===== config.mk =====
export PLATFORM = asap7
export DESIGN_NAME = fd_pipe_reg
export DESIGN_NICKNAME = d
export VERILOG_FILES = /design/src/rtl/fd_pipe_reg_pkg.sv /design/src/rtl/fd_pipe_reg.sv
export SDC_FILE = /design/constraint.sdc
export NUM_CORES = 1
export LEC_CHECK = 0
export ABC_AREA = 1
export BUFFER_PORTS_ARGS = -buffer_cell BUFx2_ASAP7_75t_R
export CORE_ASPECT_RATIO = 0.9
export CORE_UTILIZATION = 50
export CORNER = BC
export DETAILED_ROUTE_END_ITERATION = 12
export GPL_ROUTABILITY_DRIVEN = 1
export PLACE_DENSITY = 0.88
export RECOVER_POWER = 50
export REMOVE_ABC_BUFFERS = 1
export SLEW_MARGIN = 20
export SYNTH_ARGS = -nofsm -noshare
export SYNTH_HDL_FRONTEND = slang
export SYNTH_SLANG_ARGS = --single-unit

===== constraint.sdc =====
# times in ps, capacitances in fF
create_clock -name clk -period 90 [get_ports clk]
set_input_delay 0 -clock clk [delete_from_list [all_inputs] [get_ports clk]]
set_output_delay 0 -clock clk [all_outputs]
set_load 10 [all_outputs]

===== src/rtl/fd_pipe_reg_pkg.sv =====
// Shared pipeline constants and types for the MIPS core's pipeline registers and CP0.
// The F/D, D/E, E/M and M/W registers all import this package.
package fd_pipe_reg_pkg;

    localparam logic [4:0] EXC_NONE = 5'd0;
    localparam logic [4:0] EXC_INT  = 5'd0;
    localparam logic [4:0] EXC_ADEL = 5'd4;
    localparam logic [4:0] EXC_ADES = 5'd5;
    localparam logic [4:0] EXC_RI   = 5'd10;
    localparam logic [4:0] EXC_OV   = 5'd12;

    localparam logic [31:0] NOP_INSTR  = 32'h0000_0000;
    localparam logic [31:0] RESET_PC   = 32'h0000_3000;
    localparam logic [31:0] HANDLER_PC = 32'h0000_4180;

    typedef struct packed {
        logic [31:0] pc;
        logic [31:0] instr;
        logic [4:0]  exccode;
        logic        bd;
        logic        valid;
    } fd_stage_t;

    // A bubble keeps a meaningful PC so CP0 always sees a defined macro-PC.
    function automatic fd_stage_t make_bubble(input logic [31:0] pc, input logic [31:0] nop);
        fd_stage_t s;
        s.pc      = pc;
        s.instr   = nop;
        s.exccode = EXC_NONE;
        s.bd      = 1'b0;
        s.valid   = 1'b0;
        return s;
    endfunction

endpackage


===== src/rtl/fd_pipe_reg.sv =====
// Fetch->Decode pipeline register: captures PC, instruction, fetch AdEL status and delay-slot flag,
// with stall hold, exception-request flush to a handler bubble, and NOP substitution on faulting fetches.
module fd_pipe_reg
    import fd_pipe_reg_pkg::*;
#(
    parameter logic [31:0] RESET_PC   = fd_pipe_reg_pkg::RESET_PC,
    parameter logic [31:0] HANDLER_PC = fd_pipe_reg_pkg::HANDLER_PC,
    parameter logic [31:0] NOP_INSTR  = fd_pipe_reg_pkg::NOP_INSTR,
    parameter logic [4:0]  EXC_ADEL   = fd_pipe_reg_pkg::EXC_ADEL
) (
    input  logic        clk,
    input  logic        reset,
    input  logic        req,
    input  logic        stall,
    input  logic [31:0] F_pc,
    input  logic [31:0] F_instr,
    input  logic        F_excAdEL,
    input  logic        F_bd,
    output logic [31:0] D_pc,
    output logic [31:0] D_instr,
    output logic [4:0]  D_exccode,
    output logic        D_bd,
    output logic        D_valid
);

    fd_stage_t stage_q;
    fd_stage_t stage_d;

    // F-side inputs are only consulted on a normal load, so X on them under stall/req never reaches D.
    always_comb begin
        stage_d = stage_q;
        if (req) begin
            stage_d = make_bubble(HANDLER_PC, NOP_INSTR);
        end else if (!stall) begin
            stage_d.pc    = F_pc;
            stage_d.bd    = F_bd;
            stage_d.valid = 1'b1;
            if (F_excAdEL) begin
                stage_d.instr   = NOP_INSTR;
                stage_d.exccode = EXC_ADEL;
            end else begin
                stage_d.instr   = F_instr;
                stage_d.exccode = EXC_NONE;
            end
        end
    end

    always_ff @(posedge clk) begin
        if (reset) begin
            stage_q <= make_bubble(RESET_PC, NOP_INSTR);
        end else begin
            stage_q <= stage_d;
        end
    end

    assign D_pc      = stage_q.pc;
    assign D_instr   = stage_q.instr;
    assign D_exccode = stage_q.exccode;
    assign D_bd      = stage_q.bd;
    assign D_valid   = stage_q.valid;

endmodule

# Yosys cells after proc, flatten, opt, wreduce, memory -nomap -nowiden
# Index checks and enable logic that the tools add are counted.
# word_totals
reg_bits,71
latchBits,0
mem_bits_rw,0
romBits,0
input_bits,70
output_inout_bits,71
wordCells,11
n_memories,0
# classes
n_addsub,0
n_mul,0
div_mod_pow,0
order_cmp,0
eq_ne,1
shifts,0
mux,3
bitwise_logic,0
n_reduce_logical,1
# ops
cell,count
2-to-1 mux 54 bit,2
2-to-1 mux 37 bit,1
inequality test 2 bit (second input constant),1
OR reduction 2 bit,1

# Longest topological paths before layout
# Gate-level depths: netlist of run 1.
# logic_depth
word_depth,3
depth_mapped,5
depth_no_buf,4

# Worst setup path after synthesis of run 1
# Ideal clock, no wire load.
# synth_timing
path_type,register -> register
from,register D_valid (netlist name)
to,register stage_q (netlist bit D_valid)
setup_time_ps,15.2
arrival_ps,89.0
required_time_ps,74.8
slack_ps,-14.2
path_stages_with_launch,3
path_buffers,0
synth_period_minus_slack_ps,104.2
path_cell_list,DFFHQNx1 -> INVx1 -> OA21x2
# synth_lines
element,line,source
end signal: assignment,fd_pipe_reg.sv:50,"stage_q <= make_bubble(RESET_PC, NOP_INSTR);"
end signal: assignment,fd_pipe_reg.sv:52,stage_q <= stage_d;
end: declaration,fd_pipe_reg.sv:26,fd_stage_t stage_q;

# Worst setup path in the final report of run 1
# layout_timing
from,register stage_q (netlist bit D_pc[1])
to,output D_pc[1]
# layout_lines
element,line,source
end: declaration,fd_pipe_reg.sv:19,"output logic [31:0] D_pc,"
# No word-level cell between the ends.

==> metrics.md, run 1 <==
| Metric | Value |
|---|---|
| Outcome | `finished, violations left` |
| Failing checks | `negative hold slack, negative setup slack` |
| Mean number of vias per cell | `6.182` |
| Die Area | `132.4 µm²` |
| Worst-case clock buffer depth | `2` |
| CP Capture Type | `primary output` |
| Vias in the first global route | `4559` |
| Area Growth Syn to Fin | `93.06%` |
| Total power | `between 2 and 3 mW` |
| Largest net degree at the start of global routing | `18` |
| CTS tree | `done` |
| Crit-path max FO | `2` |
| M3 wire length | `1.117 mm` |
| Die Width | `12.02 µm` |
| Worst Skew | `0 ps` |
| Die H | `about 11 µm` |
| Max-cap violations | `0` |
| Critical Path RT | `90 ps` |
| Nets@finish | `around 850` |
| Final worst setup slack | `-36.05 ps` |
| R2r endpoint | `D_instr[30]` |
| Antenna Cells | `0` |
| H-Tree Depth | `3` |
| Area share of the largest cell type after synthesis | `43.24%` |
| Main synth FF type | `DFFHQNx1` |
| Syn Area/Cell | `0.1341 µm²` |
| Post-Route Setup TNS | `-2259 ps` |
| CTS sink cnt | `67` |
| Inst Count DP | `539` |
| Fillcell total | `87` |
| Reg2Reg Depth | `5` |
| Root Buffer | `BUFx2` |
| M2 wire length | `558 µm` |
| Startpoint types | `flip-flop` |
| Hold Path Class | `in -> reg` |
| Routed Antenna Nets | `0` |
| Worst skew pair latency | `47 ps` |
| Flops & latches, synth | `67` |
| Crit Reg-Reg Startpoint | `D_instr[30]` |
| RSZ-0062 raised after global routing | `yes` |
| Worst slew pin tran | `48.40 ps` |
| Worst Setup Path Type | `reg -> out` |
| Mapped Area | `about 45 µm²` |
| Max Fclk | `just under 8000 MHz` |
| Max-slew violation count | `0` |
| Biggest area consumer among synthesized cells | `DFFHQNx1` |
| Fraction of registers with async set/reset | `0%` |
| Top layer in use | `M5` |
| Ports | `approximately 140` |
| Pre-Repair DR Iteration Count | `4` |
| Port Buffers | `136` |
| GRT Util Overall | `between 10% and 20%` |
| Starting density of the core | `between 50% and 60%` |
| Number of remaining DRC errors | `0` |
| HP Start | `F_pc[19]` |
| WP buf/inv | `2` |
| DP Area | `56.79 µm²` |
| Post-route cell area | `87.23 µm²` |
| Synth top cells by count | `69 x INVx1, 68 x NAND2x1, 67 x DFFHQNx1, 40 x AOI21x1, 30 x NOR2x1` |
| Layout cell share with drive strength beyond 1 | `66.07%` |
| GP Congestion | `0.5449` |
| Dominant cells by area after synthesis | `DFFHQNx1 43%, NAND2x1 13%, AOI211x1 11%, AOI21x1 10%, INVx1 6.7%` |
| CTS Buf Count | `9` |
| Slowest-stage cell, CP | `DFFHQNx1` |
| Site row count | `33` |
| Final setup fails | `105` |
| Register area share after synthesis | `a little over two fifths` |
| Final hold slack | `-0.6296 ps` |
| Syn Inst Count | `337` |
| Final worst-path cycle share | `140.1%` |
| Tmin final | `around 130 ps` |
| Worst EP arrival | `between 100 and 150 ps` |
| Final hold violation count | `1` |
| Via Count | `5273` |
| Worst hold endpoint | `D_pc[19]` |
| Final cell count without fillers | `853` |
| Cell with the most instances after synthesis | `INVx1` |
| Routed wire per std cell | `2.406 µm` |
| CP Cell Sequence | `INVx1 > BUFx6f` |
| Slowest Stage Delay on Critical Path | `approximately 45 ps` |
| Clock-pin slew on the worst setup and hold paths | `31 ps` |
| M4 WL | `210 µm` |
| Initial DRC count | `57` |
| Ys Warns | `1` |
| Hold Crit Depth | `6` |
| Worst R2R Setup Slack | `-14 ps` |
| Core ar. | `89.01 µm²` |
| Detailed-route wire length | `2.052 mm` |
| First-pass GRT wire length | `2.246 mm` |
| Synth unique cells | `16` |
| Static leakage | `61.97 nW` |
| CP top delay family | `flip-flops` |
| Overflow after GRT | `0` |
| Slew HR | `84.88%` |
| Dpl hpwl | `721.6 µm` |
| Pwr Density | `32340 nW/µm²` |
| Worst VDD drop | `0.01523 V` |
## how the worst max path moves through the flow
stage | startpoint | endpoint | slack, ps | cells after the start
after CTS | D_pc[15] | D_pc[15] | -31 | 2
final | D_pc[1] | D_pc[1] | -36 | 2
after global placement | stall | D_pc[8] | -7 | 6
after global routing | D_pc[31] | D_pc[31] | -41 | 2
after detailed placement | stall | D_pc[14] | -9 | 6
after floorplan | D_valid | D_valid | -14 | 2
## what timing repair did
| item | in CTS | in global routing |
|---|---|---|
| pin swaps | 0 | 8 |
| hold endpoints to repair | 67 | 46 |
| hold buffers | 123 | 95 |
| resized for setup | 238 | 15 |
| setup buffers | 54 | 39 |
| endpoints found under the setup margin | 67 | 86 |
## area by class of cell
type                            count  area [µm²]  share of cell area (%)
Sequential cell                    67       19.54                   22.40
Tie cell                            4      0.1750                  0.2006
Timing Repair Buffer              457       41.06                   47.07
Clock buffer                       13       1.152                   1.320
Tap cell                           66       1.925                   2.206
Inverter                           70       3.660                   4.195
Clock inverter                      3      0.2479                  0.2841
Multi-Input combinational cell    173       19.48                   22.33
## cells by family after synthesis
logic type	synth area share, %
simple gates	20.68
buf+inv	14.20
compound gates	21.78
flops	43.24
other cells	0.09681
## layout by cell type (no fill, tap or decap)
master | Yosys | routed
AOI211x1 | 29 | 29
NAND2x2 | 0 | 5
OA21x2 | 1 | 1
DFFHQNx1 | 67 | 67
INVx1 | 69 | 31
TIELOx1 | 1 | 4
NOR2x1 | 30 | 30
INVx4 | 1 | 1
NOR2x2 | 2 | 2
NAND2x1 | 68 | 63
BUFx6f | 8 | 88
INVx2 | 0 | 38
BUFx3 | 6 | 91
INVx3 | 0 | 2
NAND3x1 | 3 | 3
INVx5 | 0 | 1
BUFx4f | 4 | 1
BUFx2 | 5 | 289
AOI21x1 | 40 | 40
BUFx12 | 0 | 1
## registers in the layout (all words and copies together) (netlist names)
register / count
D_instr: 32
D_pc: 32
D_bd: 1
D_valid: 1
D_exccode: 1
## power by group
group          internal (mW)  switching [mW]  total (mW)
sequential              1.16          0.0276        1.19
combinational          0.430           0.464       0.894
clock                  0.285           0.456       0.741
## through the flow
step / utilization [%] / worst slack [ps]
floorplan: - / -14.23
global placement: 63.80 / -6.612
detailed placement: 63.80 / -9.495
CTS: 86.85 / -30.91
global route: 98.00 / -40.92
finish: 98.00 / -36.05
## metal layers
| layer | global-route usage [%] | vias up |
|---|---|---|
| M1 | - | 1905 |
| M2 | 23.17 | 2738 |
| M3 | 31.39 | 482 |
| M4 | 5.460 | 148 |
| M5 | 5.125 | 0 |
| M6 | 0 | 0 |
| M7 | 0 | - |
## worst min-delay path, stage by stage
cell      delay (ps)
BUFx2             11
BUFx2             13
BUFx2             12
NOR2x1             6
BUFx2             13
AOI211x1           7
(Power assumes the default switching activity.)
==> run 2: changes to the inputs <==
--- a/config.mk
+++ b/config.mk
@@ -12,10 +12,12 @@
 export CORNER = BC
 export DETAILED_ROUTE_END_ITERATION = 12
 export GPL_ROUTABILITY_DRIVEN = 1
-export PLACE_DENSITY = 0.88
+export HOLD_SLACK_MARGIN = 15.0
+export PLACE_DENSITY = 0.82
 export RECOVER_POWER = 50
 export REMOVE_ABC_BUFFERS = 1
 export SLEW_MARGIN = 20
 export SYNTH_ARGS = -nofsm -noshare
 export SYNTH_HDL_FRONTEND = slang
 export SYNTH_SLANG_ARGS = --single-unit
+export TNS_END_PERCENT = 5
==> metrics.md, run 2 (same netlist as run 1, synthesis figures left out) <==
| Metric | Value |
|---|---|
| Final cell count without fillers | `820` |
| CTS tree | `done` |
| Startpoint types | `flip-flop` |
| Starting density of the core | `approximately 50%` |
| CTS sink cnt | `67` |
| GP Congestion | `0.5302` |
| Via Count | `between 4000 and 5000` |
| Final hold violation count | `4` |
| Worst Skew | `0 ps` |
| Final worst-path cycle share | `137.7%` |
| Max-cap violations | `0` |
| Util after Layout | `93.42%` |
| Clk network pwr share | `31.0%` |
| Commonest cells after routing, fill and taps aside | `324 x BUFx2, 77 x BUFx6f, 68 x NAND2x1` |
| Failing checks | `negative hold slack, negative setup slack` |
| H-Tree Depth | `3` |
| Initial DRC count | `70` |
| Sw Ratio | `30.87%` |
| Crit-path max FO | `2` |
| Area Growth Syn to Fin | `84.03%` |
| Nets@finish | `820` |
| M3 global-route usage | `24.70%` |
| Slowest-stage cell, CP | `DFFHQNx1` |
| Ports | `141` |
| GRT M2 Usage | `between 20% and 30%` |
| Layout cell share with drive strength beyond 1 | `61.80%` |
| CP Cell Sequence | `INVx1 > BUFx6f` |
| Outcome | `finished, violations left` |
| Dpl hpwl | `706.1 µm` |
| Worst Setup Path Type | `reg -> out` |
| Routed wire per std cell | `2.062 µm` |
| Combinational fraction of design power | `28.7%` |
| RSZ-0062 raised after global routing | `yes` |
| Static leakage | `55.72 nW` |
| Internal Dissipation | `2.030 mW` |
| Worst VDD drop | `between 0.015 and 0.02 V` |
| Max-slew violation count | `0` |
| Fillcell total | `~240` |
| Worst-case clock buffer depth | `2` |
| First-pass GRT wire length | `around 1.9 mm` |
| Largest net degree at the start of global routing | `31` |
| Gr busiest metal | `M3` |
| DP Area | `56.18 µm²` |
| Pre-Repair DR Iteration Count | `4` |
| Switching pwr | `906.5 µW` |
| M4 Usage GRT | `5.165%` |
| WP buf/inv | `2` |
| Worst EP arrival | `124 ps` |
| Antenna Cells | `0` |
| Vias in the first global route | `between 4000 and 5000` |
| Reg2Reg Depth | `3` |
| Detailed-route wire length | `1.691 mm` |
| Clock-pin slew on the worst setup and hold paths | `approximately 26 ps` |
| Hold Path Class | `in -> reg` |
| GRT Util Overall | `11.32%` |
| Pre-CTS setup slack | `-15.50 ps` |
| Critical path depth | `2` |
| Overflow after GRT | `0` |
| Final hold slack | `-10.88 ps` |
| Tmin final | `124.0 ps` |
| Die H | `11.02 µm` |
| Total power | `2.937 mW` |
| Routed Antenna Nets | `0` |
| Slew HR | `82.18%` |
| Post-route cell area | `83.15 µm²` |
| Worst slew pin tran | `57.03 ps` |
| Port Buffers | `136` |
| CTS Buf Count | `9` |
| Pwr Density | `35320 nW/µm²` |
| Inst Count DP | `536` |
| Root Buffer | `BUFx2` |
| Core ar. | `roughly 89 µm²` |
| Final worst setup slack | `-33.96 ps` |
| Number of remaining DRC errors | `0` |
| Site row count | `33` |
| Max Fclk | `slightly above 8000 MHz` |
| Mean number of vias per cell | `5.998` |
| Seq. cell area | `approximately 20 µm²` |
| CP Capture Type | `primary output` |
| Final setup fails | `76` |
| Footprint of the multi-input gates | `19.19 µm²` |
| Hold Crit Depth | `4` |
| Most common cell after layout, fill and taps aside | `BUFx2` |
| CP top delay family | `flip-flops` |
| Critical Path RT | `90 ps` |
| Post-Route Setup TNS | `-2039 ps` |
| Seq pwr share | `40.3%` |
| Slowest Stage Delay on Critical Path | `46 ps` |
| Worst skew pair latency | `roughly 47 ps` |
| Die Area | `around 130 µm²` |
| Die Width | `12.02 µm` |
-- run 2: cell count changes in the layout (fill, tap and decap cells not counted), sizes merged --
cell	previous run	this run
INV	73	72
BUF	470	438
-- run 2: power by group through the flow --
stage	clock [mW]	combinational, mW	sequential (mW)
CTS	0.886	0.686	1.18
global placement	0	0.496	1.22
finish	0.910	0.843	1.18
detailed placement	0	0.500	1.22
floorplan	0	0.288	1.22
global route	0.930	0.865	1.19
-- run 2: path summary, 6_finish.rpt --
kind / startpoint / end / slack [ps]
min reg2reg: D_instr[18] / D_instr[18] / 49
max: D_pc[6] / D_pc[6] / -34
max reg2reg: D_pc[30] / D_pc[30] / -5
min: reset / D_pc[7] / -11
-- run 2: cell type report --
class | instances | share of cell area [%]
inverter | 70 | 4.121
clock inverter | 2 | 0.1753
multi-input combinational | 173 | 23.08
timing repair buffer | 425 | 44.59
sequential | 67 | 23.50
clock buffer | 13 | 2.016
tie | 4 | 0.2104
tap | 66 | 2.315
-- run 2: per-layer routing --
metal / wire [µm] / part of all wire (%)
M2: 510 / 30
M3: 904 / 53
M4: 181 / 11
M5: 94 / 5.6
M6: 0 / 0
M7: 0 / 0
-- run 2: what timing repair did --
| item | CTS | global route |
|---|---|---|
| endpoints found under the hold margin | 67 | 66 |
| setup buffers | 14 | 2 |
| hold buffers | 116 | 137 |
| resized for setup | 239 | 7 |
| endpoints found under the setup margin | 67 | 74 |
| pin swaps | 0 | 4 |
-- run 2: tightest hold or removal path: stages --
cell and delay [ps]:
BUFx2 10, BUFx2 14, BUFx3 16, AOI21x1 7
